The PDK used here is IHP SG13G2 with a modified .lib file: the timing, capacitance and power values were changed, while the .lef, .gds and wire RC files are unchanged. All results below are for the modified .lib, and differ from what the original PDK gives.

**src/rtl/ppu_vram_arbiter_if.sv**
```systemverilog
// Bundle of render-fetch, CPU $2007 and VRAM signals around the PPU VRAM arbiter.
// slave = arbiter side; master = the surrounding PPU blocks and memory.
interface ppu_vram_arbiter_if;
    logic        render_req;
    logic [13:0] render_addr;
    logic        addr_load;
    logic [13:0] addr_data;
    logic        inc_32;
    logic        cpu_req;
    logic        cpu_we;
    logic [7:0]  cpu_wdata;
    logic [5:0]  pal_rdata;
    logic [7:0]  vram_rdata;
    logic [7:0]  cpu_rdata;
    logic        cpu_busy;
    logic        overrun;
    logic [13:0] ptr;
    logic [13:0] vram_addr;
    logic [7:0]  vram_wdata;
    logic        vram_we;
    logic        cpu_grant;

    modport slave (
        input  render_req, render_addr, addr_load, addr_data, inc_32,
               cpu_req, cpu_we, cpu_wdata, pal_rdata, vram_rdata,
        output cpu_rdata, cpu_busy, overrun, ptr, vram_addr, vram_wdata,
               vram_we, cpu_grant
    );

    modport master (
        output render_req, render_addr, addr_load, addr_data, inc_32,
               cpu_req, cpu_we, cpu_wdata, pal_rdata, vram_rdata,
        input  cpu_rdata, cpu_busy, overrun, ptr, vram_addr, vram_wdata,
               vram_we, cpu_grant
    );
endinterface

```
**src/rtl/ppu_vram_arbiter.sv**
```systemverilog
// Shares the VRAM port between render fetch and CPU $2007 accesses; owns the VRAM pointer and read buffer.
// Latency: write issues 2 cycles after cpu_req, read buffer refreshed after 4; each render_req cycle in PEND adds one.
// Backpressure: none to the CPU; a cpu_req while busy is dropped and sets sticky overrun. Option: PPU_ARB_PAL_BYPASS_EN.
module ppu_vram_arbiter (
    input  logic               clock,
    input  logic               reset,
    ppu_vram_arbiter_if.slave  bus
);
    typedef enum logic [1:0] {
        IDLE   = 2'd0,
        PEND   = 2'd1,
        ACCESS = 2'd2,
        FILL   = 2'd3
    } state_t;

    state_t      state;
    state_t      state_nxt;

    logic        op_we;
    logic [7:0]  op_wdata;
    logic [13:0] op_addr;
    logic [13:0] ptr_q;
    logic [7:0]  read_buf;
    logic        overrun_q;

    logic        accept;
    logic        cpu_grant;
    logic [13:0] ptr_inc;
    logic [13:0] fetch_addr;
    logic [7:0]  cpu_rdata;

    assign accept    = (state == IDLE) && bus.cpu_req;
    assign cpu_grant = (state == ACCESS);
    // 14-bit add wraps naturally at the top of the VRAM space
    assign ptr_inc   = ptr_q + (bus.inc_32 ? 14'd32 : 14'd1);

    always_ff @(posedge clock) begin
        if (reset) begin
            state <= IDLE;
        end else begin
            state <= state_nxt;
        end
    end

    always_comb begin
        state_nxt = state;
        case (state)
            IDLE:    if (bus.cpu_req)     state_nxt = PEND;
            PEND:    if (!bus.render_req) state_nxt = ACCESS;
            ACCESS:  state_nxt = op_we ? IDLE : FILL;
            FILL:    state_nxt = IDLE;
            default: state_nxt = IDLE;
        endcase
    end

    always_ff @(posedge clock) begin
        if (reset) begin
            op_we     <= 1'b0;
            op_wdata  <= 8'h00;
            op_addr   <= 14'h0000;
            ptr_q     <= 14'h0000;
            read_buf  <= 8'h00;
            overrun_q <= 1'b0;
        end else begin
            if (accept) begin
                op_we    <= bus.cpu_we;
                op_wdata <= bus.cpu_wdata;
                op_addr  <= bus.addr_load ? bus.addr_data : ptr_q;
            end
            // a $2006 reload beats the post-increment on the same edge
            if (bus.addr_load) begin
                ptr_q <= bus.addr_data;
            end else if (state == ACCESS) begin
                ptr_q <= ptr_inc;
            end
            if (state == FILL) begin
                read_buf <= bus.vram_rdata;
            end
            if (bus.cpu_req && (state != IDLE)) begin
                overrun_q <= 1'b1;
            end
        end
    end

`ifdef PPU_ARB_PAL_BYPASS_EN
    // palette reads answer immediately; the buffer refills from the nametable mirror underneath
    always_comb begin
        fetch_addr = op_addr;
        if (!op_we && (op_addr >= 14'h3F00)) begin
            fetch_addr = op_addr - 14'h1000;
        end
        cpu_rdata = read_buf;
        if (ptr_q >= 14'h3F00) begin
            cpu_rdata = {2'b00, bus.pal_rdata};
        end
    end
`else
    logic unused_pal;
    assign unused_pal = ^bus.pal_rdata;

    always_comb begin
        fetch_addr = op_addr;
        cpu_rdata  = read_buf;
    end
`endif

    assign bus.cpu_grant  = cpu_grant;
    assign bus.vram_addr  = cpu_grant ? fetch_addr : bus.render_addr;
    assign bus.vram_we    = cpu_grant && op_we;
    assign bus.vram_wdata = cpu_grant ? op_wdata : 8'h00;
    assign bus.cpu_rdata  = cpu_rdata;
    assign bus.cpu_busy   = (state != IDLE);
    assign bus.overrun    = overrun_q;
    assign bus.ptr        = ptr_q;
endmodule

```
**src/flat_wrapper.sv**
```systemverilog
// flat-port wrapper written by rule: the top's interface ports become plain ports
module ppu_vram_arbiter_flat 
  (clock, reset, bus_render_req, bus_render_addr, bus_addr_load, bus_addr_data, bus_inc_32, bus_cpu_req, bus_cpu_we, bus_cpu_wdata, bus_pal_rdata, bus_vram_rdata, bus_cpu_rdata, bus_cpu_busy, bus_overrun, bus_ptr, bus_vram_addr, bus_vram_wdata, bus_vram_we, bus_cpu_grant);
  ppu_vram_arbiter_if bus_i ();
  input  logic clock;
  input  logic reset;
  input wire logic [$bits(bus_i.render_req)-1:0] bus_render_req;
  input wire logic [$bits(bus_i.render_addr)-1:0] bus_render_addr;
  input wire logic [$bits(bus_i.addr_load)-1:0] bus_addr_load;
  input wire logic [$bits(bus_i.addr_data)-1:0] bus_addr_data;
  input wire logic [$bits(bus_i.inc_32)-1:0] bus_inc_32;
  input wire logic [$bits(bus_i.cpu_req)-1:0] bus_cpu_req;
  input wire logic [$bits(bus_i.cpu_we)-1:0] bus_cpu_we;
  input wire logic [$bits(bus_i.cpu_wdata)-1:0] bus_cpu_wdata;
  input wire logic [$bits(bus_i.pal_rdata)-1:0] bus_pal_rdata;
  input wire logic [$bits(bus_i.vram_rdata)-1:0] bus_vram_rdata;
  output wire logic [$bits(bus_i.cpu_rdata)-1:0] bus_cpu_rdata;
  output wire logic [$bits(bus_i.cpu_busy)-1:0] bus_cpu_busy;
  output wire logic [$bits(bus_i.overrun)-1:0] bus_overrun;
  output wire logic [$bits(bus_i.ptr)-1:0] bus_ptr;
  output wire logic [$bits(bus_i.vram_addr)-1:0] bus_vram_addr;
  output wire logic [$bits(bus_i.vram_wdata)-1:0] bus_vram_wdata;
  output wire logic [$bits(bus_i.vram_we)-1:0] bus_vram_we;
  output wire logic [$bits(bus_i.cpu_grant)-1:0] bus_cpu_grant;
  assign bus_i.render_req = bus_render_req;
  assign bus_i.render_addr = bus_render_addr;
  assign bus_i.addr_load = bus_addr_load;
  assign bus_i.addr_data = bus_addr_data;
  assign bus_i.inc_32 = bus_inc_32;
  assign bus_i.cpu_req = bus_cpu_req;
  assign bus_i.cpu_we = bus_cpu_we;
  assign bus_i.cpu_wdata = bus_cpu_wdata;
  assign bus_i.pal_rdata = bus_pal_rdata;
  assign bus_i.vram_rdata = bus_vram_rdata;
  assign bus_cpu_rdata = bus_i.cpu_rdata;
  assign bus_cpu_busy = bus_i.cpu_busy;
  assign bus_overrun = bus_i.overrun;
  assign bus_ptr = bus_i.ptr;
  assign bus_vram_addr = bus_i.vram_addr;
  assign bus_vram_wdata = bus_i.vram_wdata;
  assign bus_vram_we = bus_i.vram_we;
  assign bus_cpu_grant = bus_i.cpu_grant;
  ppu_vram_arbiter u_core (.clock(clock), .reset(reset), .bus(bus_i));
endmodule
```
**config.mk**
```make
export PLATFORM = ihp-sg13g2
export DESIGN_NAME = ppu_vram_arbiter_flat
export DESIGN_NICKNAME = d
export VERILOG_FILES = /design/src/rtl/ppu_vram_arbiter_if.sv /design/src/rtl/ppu_vram_arbiter.sv /design/src/flat_wrapper.sv
export SDC_FILE = /design/constraint.sdc
export NUM_CORES = 1
export LEC_CHECK = 0
export BUFFER_PORTS_ARGS = -buffer_cell sg13g2_buf_2
export CAP_MARGIN = 20
export CELL_PAD_IN_SITES_DETAIL_PLACEMENT = 0
export CELL_PAD_IN_SITES_GLOBAL_PLACEMENT = 1
export CORE_UTILIZATION = 35
export CTS_CLUSTER_SIZE = 6
export DETAILED_ROUTE_END_ITERATION = 6
export GPL_TIMING_DRIVEN = 0
export LIB_FILES = /design/modified/sg13g2_stdcell_typ_1p20V_25C.lib
export PLACE_DENSITY = 0.78
export SYNTH_ARGS = -nofsm -noshare
export SYNTH_HDL_FRONTEND = slang
export SYNTH_SLANG_ARGS = --single-unit
```
**constraint.sdc**
```tcl
create_clock -name clock -period 1 [get_ports clock]
set_clock_uncertainty 0.2 [all_clocks]
set_input_delay 0.15 -clock clock [delete_from_list [all_inputs] [get_ports clock]]
set_output_delay 0.15 -clock clock [all_outputs]
set_load 0.01 [all_outputs]
```
**ihp-sg13g2_excerpts/config.mk**
```make
# From ihp-sg13g2/config.mk (excerpt)
# The design's config.mk overrides what is set with ?=.
export DONT_USE_CELLS += \
sg13g2_lgcp_1 \
sg13g2_sighold \
sg13g2_slgcp_1 \
sg13g2_dfrbp_2
export IO_PLACER_V ?= Metal2
export IO_PLACER_H ?= Metal3
export MIN_ROUTING_LAYER    ?= Metal2
export MAX_ROUTING_LAYER    ?= Metal5
```
**ihp-sg13g2_excerpts/tech.lef**
```lef
# From ihp-sg13g2/lef/sg13g2_tech.lef (excerpt)
LAYER Metal1
  TYPE ROUTING ;
  DIRECTION HORIZONTAL ;
  PITCH 0.42 ;
  WIDTH 0.16 ;
END Metal1
LAYER Metal2
  TYPE ROUTING ;
  DIRECTION VERTICAL ;
  PITCH 0.48 ;
  WIDTH 0.20 ;
END Metal2
LAYER Metal3
  TYPE ROUTING ;
  DIRECTION HORIZONTAL ;
  PITCH 0.42 ;
  WIDTH 0.20 ;
END Metal3
LAYER Metal4
  TYPE ROUTING ;
  DIRECTION VERTICAL ;
  PITCH 0.48 ;
  WIDTH 0.20 ;
END Metal4
LAYER Metal5
  TYPE ROUTING ;
  DIRECTION HORIZONTAL ;
  PITCH 0.42 ;
  WIDTH 0.20 ;
END Metal5
# From ihp-sg13g2/lef/sg13g2_stdcell.lef (excerpt)
SITE CoreSite
  CLASS CORE ;
  SIZE 0.48 BY 3.78 ;
END CoreSite
```
**ihp-sg13g2_excerpts/setRC.tcl**
```tcl
# From ihp-sg13g2/setRC.tcl (excerpt)
# Resistance in kohm and capacitance in pF, per um of wire. Final timing uses extracted values instead.
set_layer_rc -layer Metal2 -resistance 2.53519E-03 -capacitance 1.69121E-04
set_layer_rc -layer Metal3 -resistance 1.54329E-03 -capacitance 1.82832E-04
set_layer_rc -layer Metal4 -resistance 6.31424E-04 -capacitance 1.66454E-04
set_layer_rc -layer Metal5 -resistance 6.84051E-04 -capacitance 8.57431E-05
set_wire_rc -signal -resistance 2.07259E-03 -capacitance 1.73072E-04
set_wire_rc -clock -resistance 2.48603E-03 -capacitance 1.44812E-04
```
**ihp-sg13g2_excerpts/modified/cells.lib**
```liberty
/* modified .lib: these are not the original PDK's values */
/* Excerpt of the modified library that the flow read. Cells: for some kinds of gate, the type with
   the most total area after synthesis. It also covers part of the worst setup path after synthesis.
   Some of that path's arcs have their delay table, with only the index points near the path's slews
   and loads. Where several tables fit an arc's edges, the slowest sets its delay; tables that set
   no delay on this path are left out. The other tables are samples, cut to their first index
   points. Other cells, attributes and tables are omitted. */
/* /design/modified/sg13g2_stdcell_typ_1p20V_25C.lib (modified) */
library (sg13g2_stdcell_typ_1p20V_25C) {
  delay_model : table_lookup;
  capacitive_load_unit (1,pf);
  leakage_power_unit : "1pW";
  time_unit : "1ns";
  voltage_unit : "1V";
  nom_voltage : 1.2;
  power_lut_template (POWER_7x7ds1) {
    variable_1 : input_transition_time;
    variable_2 : total_output_net_capacitance;
  }
  lu_table_template (TIMING_DELAY_7x7ds1) {
    variable_1 : input_net_transition;
    variable_2 : total_output_net_capacitance;
  }
  power_lut_template (passive_POWER_7x1ds1) {
    variable_1 : input_transition_time;
  }
  cell (sg13g2_a21o_1) {
    area : 12.7008;
    pin (X) {
      direction : "output";
      function : "((A1*A2)+B1)";
      max_capacitance : 0.3;
      timing () {
        related_pin : "A2";
        timing_sense : positive_unate;
        timing_type : combinational;
        when : "!B1";
        cell_rise (TIMING_DELAY_7x7ds1) {
          index_1 ("0.0186, 0.0966");
          index_2 ("0.001, 0.0234");
          values ( \
            "0.0753749, 0.138197", \
            "0.104941, 0.168141" \
          );
        }
      }
    }
    pin (A1) {
      direction : "input";
      capacitance : 0.00266323;
      rise_capacitance : 0.00265578;
      fall_capacitance : 0.00267069;
    }
    pin (A2) {
      direction : "input";
      capacitance : 0.00275119;
      rise_capacitance : 0.00279436;
      fall_capacitance : 0.00270801;
    }
    pin (B1) {
      direction : "input";
      capacitance : 0.002579;
      rise_capacitance : 0.00264204;
      fall_capacitance : 0.00251596;
    }
  }
  cell (sg13g2_a21oi_1) {
    area : 9.072;
    cell_leakage_power : 67.5414;
    pin (Y) {
      direction : "output";
      function : "!((A1*A2)+B1)";
      max_capacitance : 0.3;
    }
    pin (A1) {
      direction : "input";
      capacitance : 0.00295364;
      rise_capacitance : 0.0029262;
      fall_capacitance : 0.00298108;
    }
    pin (A2) {
      direction : "input";
      capacitance : 0.0029885;
      rise_capacitance : 0.0030339;
      fall_capacitance : 0.0029431;
    }
    pin (B1) {
      direction : "input";
      capacitance : 0.00282072;
      rise_capacitance : 0.00288982;
      fall_capacitance : 0.00275163;
    }
  }
  cell (sg13g2_and2_1) {
    area : 9.072;
    cell_leakage_power : 140.362;
    pin (X) {
      direction : "output";
      function : "(A*B)";
      max_capacitance : 0.3;
    }
    pin (A) {
      direction : "input";
      capacitance : 0.00266969;
      rise_capacitance : 0.00267159;
      fall_capacitance : 0.00266778;
    }
    pin (B) {
      direction : "input";
      capacitance : 0.00266293;
      rise_capacitance : 0.00271897;
      fall_capacitance : 0.00260688;
    }
  }
  cell (sg13g2_and4_1) {
    area : 14.5152;
    pin (X) {
      direction : "output";
      function : "(A*B*C*D)";
      max_capacitance : 0.3;
      timing () {
        related_pin : "D";
        timing_sense : positive_unate;
        timing_type : combinational;
        cell_rise (TIMING_DELAY_7x7ds1) {
          index_1 ("0.0186, 0.0966, 0.174");
          index_2 ("0.001, 0.0234");
          values ( \
            "0.139669, 0.222515", \
            "0.167619, 0.250848", \
            "0.188147, 0.272422" \
          );
        }
      }
    }
    pin (A) {
      direction : "input";
      capacitance : 0.00248826;
      rise_capacitance : 0.00247422;
      fall_capacitance : 0.0025023;
    }
    pin (B) {
      direction : "input";
      capacitance : 0.00262058;
      rise_capacitance : 0.00265677;
      fall_capacitance : 0.00258438;
    }
    pin (C) {
      direction : "input";
      capacitance : 0.00261575;
      rise_capacitance : 0.00266172;
      fall_capacitance : 0.00256978;
    }
    pin (D) {
      direction : "input";
      capacitance : 0.00262411;
      rise_capacitance : 0.00267999;
      fall_capacitance : 0.00256822;
    }
  }
  cell (sg13g2_buf_1) {
    area : 7.2576;
    cell_leakage_power : 102.595;
    pin (X) {
      direction : "output";
      function : "A";
      max_capacitance : 0.3;
    }
    pin (A) {
      direction : "input";
      capacitance : 0.00228602;
      rise_capacitance : 0.00231566;
      fall_capacitance : 0.00225639;
    }
  }
  cell (sg13g2_buf_8) {
    area : 23.5872;
    pin (X) {
      direction : "output";
      function : "A";
      max_capacitance : 2.4;
      timing () {
        related_pin : "A";
        timing_sense : positive_unate;
        timing_type : combinational;
        cell_rise (TIMING_DELAY_7x7ds1) {
          index_1 ("0.0186, 0.0966");
          index_2 ("0.001, 0.1872");
          values ( \
            "0.0486072, 0.111979", \
            "0.0815003, 0.145895" \
          );
        }
      }
    }
    pin (A) {
      direction : "input";
      capacitance : 0.00865144;
      rise_capacitance : 0.00879594;
      fall_capacitance : 0.00850695;
    }
  }
  cell (sg13g2_dfrbpq_1) {
    area : 48.9888;
    cell_leakage_power : 500.306;
    pin (Q) {
      direction : "output";
      function : "IQ";
      max_capacitance : 0.3;
      timing () {
        related_pin : "CLK";
        timing_sense : non_unate;
        timing_type : rising_edge;
        cell_rise (TIMING_DELAY_7x7ds1) {
          index_1 ("0.0186, 0.0966");
          index_2 ("0.001, 0.0234, 0.039");
          values ( \
            "0.103166, 0.146227, 0.174816", \
            "0.127963, 0.171403, 0.200068" \
          );
        }
      }
    }
    pin (CLK) {
      direction : "input";
      capacitance : 0.00332362;
      rise_capacitance : 0.00356322;
      fall_capacitance : 0.00304408;
      internal_power () {
        rise_power (passive_POWER_7x1ds1) {
          index_1 ("0.0186, 0.0966");
          values ( \
            "0.0149132, 0.0143917" \
          );
        }
      }
    }
    pin (D) {
      direction : "input";
      capacitance : 0.00170354;
      rise_capacitance : 0.00169144;
      fall_capacitance : 0.00171566;
    }
    pin (RESET_B) {
      direction : "input";
      capacitance : 0.00610399;
      rise_capacitance : 0.00611591;
      fall_capacitance : 0.00609406;
    }
    ff (IQ,IQN) {
      clear : "RESET_B'";
      clocked_on : "CLK";
      next_state : "D";
    }
  }
  cell (sg13g2_inv_1) {
    area : 5.4432;
    cell_leakage_power : 35.2818;
    pin (Y) {
      direction : "output";
      function : "!(A)";
      max_capacitance : 0.3;
      timing () {
        related_pin : "A";
        timing_sense : negative_unate;
        timing_type : combinational;
        cell_rise (TIMING_DELAY_7x7ds1) {
          index_1 ("0.0186, 0.0966");
          index_2 ("0.001, 0.0234, 0.039");
          values ( \
            "0.0180969, 0.0747093, 0.112761", \
            "0.0350534, 0.112094, 0.151661" \
          );
        }
      }
    }
    pin (A) {
      direction : "input";
      capacitance : 0.00240866;
      rise_capacitance : 0.00245213;
      fall_capacitance : 0.0023652;
    }
  }
  cell (sg13g2_mux2_1) {
    area : 18.144;
    cell_leakage_power : 142.877;
    pin (X) {
      direction : "output";
      function : "(!S*A0)+(S*A1)";
      max_capacitance : 0.3;
      timing () {
        related_pin : "A0";
        timing_sense : positive_unate;
        timing_type : combinational;
        cell_rise (TIMING_DELAY_7x7ds1) {
          index_1 ("0.0186, 0.0966");
          index_2 ("0.001, 0.0234");
          values ( \
            "0.0552114, 0.104564", \
            "0.0800298, 0.129615" \
          );
        }
      }
      internal_power () {
        related_pin : "S";
        rise_power (POWER_7x7ds1) {
          index_1 ("0.0186, 0.0966");
          index_2 ("0.001, 0.0234");
          values ( \
            "0.0111644, 0.0116326", \
            "0.0110521, 0.0114965" \
          );
        }
      }
    }
    pin (A0) {
      direction : "input";
      capacitance : 0.00294738;
      rise_capacitance : 0.00299239;
      fall_capacitance : 0.00290236;
    }
    pin (A1) {
      direction : "input";
      capacitance : 0.00305769;
      rise_capacitance : 0.00310251;
      fall_capacitance : 0.00301286;
    }
    pin (S) {
      direction : "input";
      capacitance : 0.00535333;
      rise_capacitance : 0.00540239;
      fall_capacitance : 0.00530427;
    }
  }
  cell (sg13g2_nand2_1) {
    area : 7.2576;
    cell_leakage_power : 52.8096;
    pin (Y) {
      direction : "output";
      function : "!(A*B)";
      max_capacitance : 0.3;
      internal_power () {
        related_pin : "B";
        rise_power (POWER_7x7ds1) {
          index_1 ("0.0186, 0.0966, 0.174");
          index_2 ("0.001, 0.0234, 0.039");
          values ( \
            "0.00216751, 0.00233145, 0.00230402", \
            "0.001998, 0.00218019, 0.00218596", \
            "0.00212727, 0.00211166, 0.0021529" \
          );
        }
      }
    }
    pin (A) {
      direction : "input";
      capacitance : 0.00259734;
      rise_capacitance : 0.00263488;
      fall_capacitance : 0.0025598;
    }
    pin (B) {
      direction : "input";
      capacitance : 0.00268031;
      rise_capacitance : 0.00278643;
      fall_capacitance : 0.00257418;
    }
  }
  cell (sg13g2_nand4_1) {
    area : 10.8864;
    pin (Y) {
      direction : "output";
      function : "!(A*B*C*D)";
      max_capacitance : 0.3;
      timing () {
        related_pin : "D";
        timing_sense : negative_unate;
        timing_type : combinational;
        cell_fall (TIMING_DELAY_7x7ds1) {
          index_1 ("0.0186, 0.0966");
          index_2 ("0.001, 0.0234");
          values ( \
            "0.0978884, 0.30785", \
            "0.128377, 0.342182" \
          );
        }
      }
    }
    pin (A) {
      direction : "input";
      capacitance : 0.00258393;
      rise_capacitance : 0.00261222;
      fall_capacitance : 0.00255562;
    }
    pin (B) {
      direction : "input";
      capacitance : 0.00270931;
      rise_capacitance : 0.00279628;
      fall_capacitance : 0.00262232;
    }
    pin (C) {
      direction : "input";
      capacitance : 0.00272616;
      rise_capacitance : 0.00282458;
      fall_capacitance : 0.00262775;
    }
    pin (D) {
      direction : "input";
      capacitance : 0.00269941;
      rise_capacitance : 0.00280914;
      fall_capacitance : 0.00258968;
    }
  }
  cell (sg13g2_nor2_1) {
    area : 7.2576;
    cell_leakage_power : 41.4618;
    pin (Y) {
      direction : "output";
      function : "!(A+B)";
      max_capacitance : 0.3;
      timing () {
        related_pin : "A";
        timing_sense : negative_unate;
        timing_type : combinational;
        cell_rise (TIMING_DELAY_7x7ds1) {
          index_1 ("0.0186, 0.0966");
          index_2 ("0.001, 0.0234");
          values ( \
            "0.0494985, 0.204042", \
            "0.0774205, 0.240767" \
          );
        }
      }
    }
    pin (A) {
      direction : "input";
      capacitance : 0.00270621;
      rise_capacitance : 0.00268084;
      fall_capacitance : 0.00273157;
    }
    pin (B) {
      direction : "input";
      capacitance : 0.00259796;
      rise_capacitance : 0.00266357;
      fall_capacitance : 0.00253235;
    }
  }
  cell (sg13g2_o21ai_1) {
    area : 9.072;
    cell_leakage_power : 88.648;
    pin (Y) {
      direction : "output";
      function : "!((A1+A2)*B1)";
      max_capacitance : 0.3;
      timing () {
        related_pin : "A1";
        timing_sense : negative_unate;
        timing_type : combinational;
        cell_rise (TIMING_DELAY_7x7ds1) {
          index_1 ("0.0186, 0.0966");
          index_2 ("0.001, 0.0234");
          values ( \
            "0.0441154, 0.147594", \
            "0.0629299, 0.168981" \
          );
        }
      }
    }
    pin (A1) {
      direction : "input";
      capacitance : 0.00394471;
      rise_capacitance : 0.00405309;
      fall_capacitance : 0.00383634;
    }
    pin (A2) {
      direction : "input";
      capacitance : 0.0039085;
      rise_capacitance : 0.00412722;
      fall_capacitance : 0.00368978;
    }
    pin (B1) {
      direction : "input";
      capacitance : 0.00375527;
      rise_capacitance : 0.00386056;
      fall_capacitance : 0.00364998;
    }
  }
  cell (sg13g2_or2_1) {
    area : 9.072;
    cell_leakage_power : 85.0223;
    pin (X) {
      direction : "output";
      function : "(A+B)";
      max_capacitance : 0.3;
      timing () {
        related_pin : "A";
        timing_sense : positive_unate;
        timing_type : combinational;
        cell_rise (TIMING_DELAY_7x7ds1) {
          index_1 ("0.0186, 0.0966");
          index_2 ("0.001, 0.0234, 0.039");
          values ( \
            "0.037202, 0.0807451, 0.109411", \
            "0.0617301, 0.105618, 0.134319" \
          );
        }
      }
    }
    pin (A) {
      direction : "input";
      capacitance : 0.00271563;
      rise_capacitance : 0.00270523;
      fall_capacitance : 0.00272601;
    }
    pin (B) {
      direction : "input";
      capacitance : 0.00252683;
      rise_capacitance : 0.00258386;
      fall_capacitance : 0.0024698;
    }
  }
  cell (sg13g2_tiehi) {
    area : 7.2576;
    cell_leakage_power : 36.001;
    pin (L_HI) {
      direction : "output";
      function : "1";
    }
  }
  cell (sg13g2_xnor2_1) {
    area : 14.5152;
    cell_leakage_power : 148.023;
    pin (Y) {
      direction : "output";
      function : "!(A^B)";
      max_capacitance : 0.3;
    }
    pin (A) {
      direction : "input";
      capacitance : 0.00646506;
      rise_capacitance : 0.00650323;
      fall_capacitance : 0.00642689;
    }
    pin (B) {
      direction : "input";
      capacitance : 0.00585156;
      rise_capacitance : 0.00587605;
      fall_capacitance : 0.00582706;
    }
  }
  cell (sg13g2_xor2_1) {
    area : 14.5152;
    pin (X) {
      direction : "output";
      function : "(A^B)";
      max_capacitance : 0.3;
      timing () {
        related_pin : "B";
        timing_sense : positive_unate;
        timing_type : combinational;
        when : "!A";
        cell_fall (TIMING_DELAY_7x7ds1) {
          index_1 ("0.0966, 0.174, 0.3294");
          index_2 ("0.001, 0.0234");
          values ( \
            "0.0785246, 0.122174", \
            "0.0934031, 0.138151", \
            "0.114497, 0.161428" \
          );
        }
      }
    }
    pin (A) {
      direction : "input";
      capacitance : 0.00660706;
      rise_capacitance : 0.0066857;
      fall_capacitance : 0.00652841;
    }
    pin (B) {
      direction : "input";
      capacitance : 0.00590595;
      rise_capacitance : 0.00599929;
      fall_capacitance : 0.00581262;
    }
  }
}
```
Results with the modified .lib:
# The excerpt's cells in the synthesized netlist
# synth_cells_by_type
lib_cell,count,area_um2
dfrbpq_1,48,2351.5
mux2_1,23,417.3
nand2_1,56,406.4
a21oi_1,44,399.2
nor2_1,30,217.7
and2_1,14,127.0
o21ai_1,10,90.7
buf_1,12,87.1
xnor2_1,5,72.6
xor2_1,5,72.6
nand4_1,4,43.5
inv_1,7,38.1
a21o_1,2,25.4
buf_8,1,23.6
and4_1,1,14.5
or2_1,1,9.1
tiehi,1,7.3
types not in the excerpt (15),34,364.7
total,298,4768.2

# Cell delays on the worst setup path before layout
# No wires, ideal clock.
# synth_launch
kind,register to register
launch_clock_arrival_ns,0.0000
# synth_arcs
lib_cell,pins,edges,input_transition_ns,fanout,load_cap_pF,cell_delay_ns
dfrbpq_1,CLK->Q,rise->rise,0.0000,5,0.0248,0.1428
and4_1,D->X,rise->rise,0.0717,2,0.0058,0.1766
a21o_1,A2->X,rise->rise,0.0501,1,0.0088,0.1092
buf_8,A->X,rise->rise,0.0457,7,0.0198,0.0665
nand4_1,D->Y,rise->fall,0.0215,2,0.0088,0.1721
xor2_1,B->X,fall->fall,0.1625,1,0.0059,0.1009
a21oi_2,A2->Y,fall->rise,0.0550,1,0.0017,0.0587
# synth_path_end
arrival_time_ns,0.8268
required_time_ns,0.7210
path_slack_ns,-0.1058

Results with the modified .lib:
==> results.json <==
{
  "setup-violations-final": 60,
  "ios": 105,
  "grt_max_degree": 9,
  "synth_area_um2": 4768,
  "core_area_um2": 13170,
  "routed_wl_mm": 12.63,
  "place_hpwl_mm": 9.327,
  "clock_latency_ns": 0.20,
  "end_kind": "primary output",
  "grt_pass1_vias": 2918,
  "cp_data_required_time_ns": 0.65,
  "cts_root_buffer": "buf_4",
  "avgSynthCellArea_um2": 16.00,
  "seq_area_um2": 2366,
  "drv_fanout": 0,
  "p_leak_nw": 276.5,
  "drtIter0Drc": 125,
  "syn2layout_area_growth_pct": 57.91,
  "yosys.cell_types.count": 32,
  "dr.pass1.iters": 4,
  "crit_path_cell_trace": "nand2b_2, buf_8, buf_16, buf_16, buf_16, mux2_1, buf_2",
  "slowest_stage": "nand2b_2",
  "max_cap_violations": 0,
  "wl_per_cell_um": 23.48,
  "max_freq_mhz": 790.4,
  "drc": 0,
  "ys_ff_latch": 48,
  "final_layout_size_suffix_gt1_share_pct": 30.48,
  "crit_arrival_ns": 0.92,
  "ys_seq_area_share_pct": 49.32,
  "cts_buffer_depth": 2,
  "fin_crit_sh_pct": 126.5,
  "worstMarginPinSlew_ns": 0.2443,
  "diodes": 0,
  "dp.cells": 457,
  "multiInputGateArea_um2": 2250,
  "cts_tree": "built",
  "fin_cells": 538,
  "cp-start-kind": "flop",
  "grt_pass1_wl_mm": 19.84,
  "hold_path.class": "flop to flop",
  "synth_ff_type": "dfrbpq_1",
  "status": "finished with violations",
  "grt_usage_pct": 7.605,
  "fin_crit_ns": 1.265,
  "r2r_setup_slack_ns": -0.23,
  "worst_slack_ns": -0.2651,
  "die_h_um": 151.7,
  "critical_path_class": "flop to primary output",
  "rsz0062_at_grt": "yes",
  "die_w_um": 151.7,
  "nets": 590,
  "layout_common_cells": "109 x buf_2, 54 x nand2_1, 48 x tiehi",
  "path_max_fanout": 8,
  "gp_congestion": 0.5171,
  "relSlewSlack_pct": 90.26,
  "rows": 30,
  "antenna_found_initial": 0,
  "via_per_inst": 5.074,
  "hold_violations": 0,
  "ant_nets": 0,
  "slew_viol_final": 0,
  "ys.warnings.count": 1,
  "fillers": 749,
  "portBuffers": 97,
  "grt-ovfl-total": 0,
  "vdd_drop_max_uv": 10700,
  "final_common_cell": "buf_2",
  "total_power_mw": 5.728,
  "n_tap_cell": 0,
  "vias": 2730,
  "path_clk_slew_ns": 0.04,
  "htreeDepth": 3,
  "synthesis.instances": 298,
  "cts.sinks": 48,
  "p_per_area_nw_per_um2": 760.7,
  "violations": "negative setup slack",
  "initial_core_util_pct": 36.20,
  "utilization_pct": 57.16,
  "max_stage_delay_ns": 0.15,
  "die_area_um2": 23020,
  "crit_top_cell": "buf_16",
  "cts_buffers": 9
}
[where the power goes]
group	switching, mW	internal, mW	total (mW)
clock network	0.487	0.597	1.08
registers	0.0514	3.70	3.75
logic	0.328	0.568	0.897
total	0.866	4.86	5.73
[sequential cells by signal (all words and copies together), names as in the netlist]
signal                flops
u_core.bus.ptr           14
u_core.op_wdata           8
u_core.bus.overrun        1
u_core.fetch_addr        14
u_core.state              2
u_core.op_we              1
u_core.bus.cpu_rdata      8
[layout make-up]
class | count | share of cell area (%)
clock buffer | 16 | 2.410
inverter | 8 | 0.6506
timing repair buffer | 178 | 27.76
tie | 48 | 4.627
multi-input combinational | 222 | 29.88
buffer | 18 | 3.253
sequential | 48 | 31.42
[repair_timing]
item | 4_1_cts | 5_1_grt
setup endpoints to repair | 58 | 73
resized for setup | 46 | 15
setup buffers | 28 | 4
pin swaps | 20 | 8
hold buffers | 35 | 0
gates cloned | 0 | 0
hold endpoints to repair | 39 | 0
[critical path: cells and delay by family (launching register included)]
kind          cells  cell delay (ns)
mux               1             0.09
buf+inv           5             0.35
flops             1             0.12
simple gates      1             0.15
[cells in the mapped netlist, types with 2 or more instances]
library cell,count,share of area [%]
mux2_1,23,8.8
a21o_1,2,0.53
inv_1,7,0.80
nand2b_1,3,0.57
a21oi_1,44,8.4
nand4_1,4,0.91
xor2_1,5,1.5
nor2_1,30,4.6
o21ai_1,10,1.9
xnor2_1,5,1.5
nand2_1,56,8.5
buf_2,3,0.57
and2_1,14,2.7
buf_4,2,0.61
dfrbpq_1,48,49
buf_1,12,1.8
nor3_1,15,2.9
[cell families after synthesis]
| logic type | synth area share, % |
|---|---|
| buf+inv | 4.833 |
| mux | 8.752 |
| xor+xnor | 3.044 |
| other cells | 0.1522 |
| flops | 49.32 |
| simple gates | 22.79 |
| compound gates | 11.11 |
[layer usage]
| metal | global-route usage (%) | vias up | wire length (um) |
|---|---|---|---|
| Metal5 | 0 | - | 27 |
| Metal4 | 0.1380 | 2 | 144 |
| Metal3 | 12.05 | 30 | 5731 |
| Metal2 | 19.10 | 1235 | 6728 |
| Metal1 | - | 1463 | - |
[final timing paths]
path	start	endpoint	depth (start not counted)
hold reg to reg	u_core.bus.overrun	u_core.bus.overrun	2
hold / removal	u_core.bus.overrun	u_core.bus.overrun	2
setup reg to reg	u_core.state[0]	u_core.bus.ptr[2]	8
setup / recovery	u_core.state[0]	bus_vram_addr[11]	7
[metrics by stage]
step	setup TNS (ns)	setup WS, ns	cell area [um^2]	hold slack (ns)
detailed placement	-13.37	-0.5024	6131	0.01746
floorplan	-0.1957	-0.04866	5142	0.007128
CTS	-9.376	-0.2817	7414	0.01586
finish	-9.517	-0.2651	7530	0.01836
global placement	-5.134	-0.1899	6022	-0.001816
global route	-15.20	-0.3343	7530	0.01055
Power figures use the tool's default switching activity.
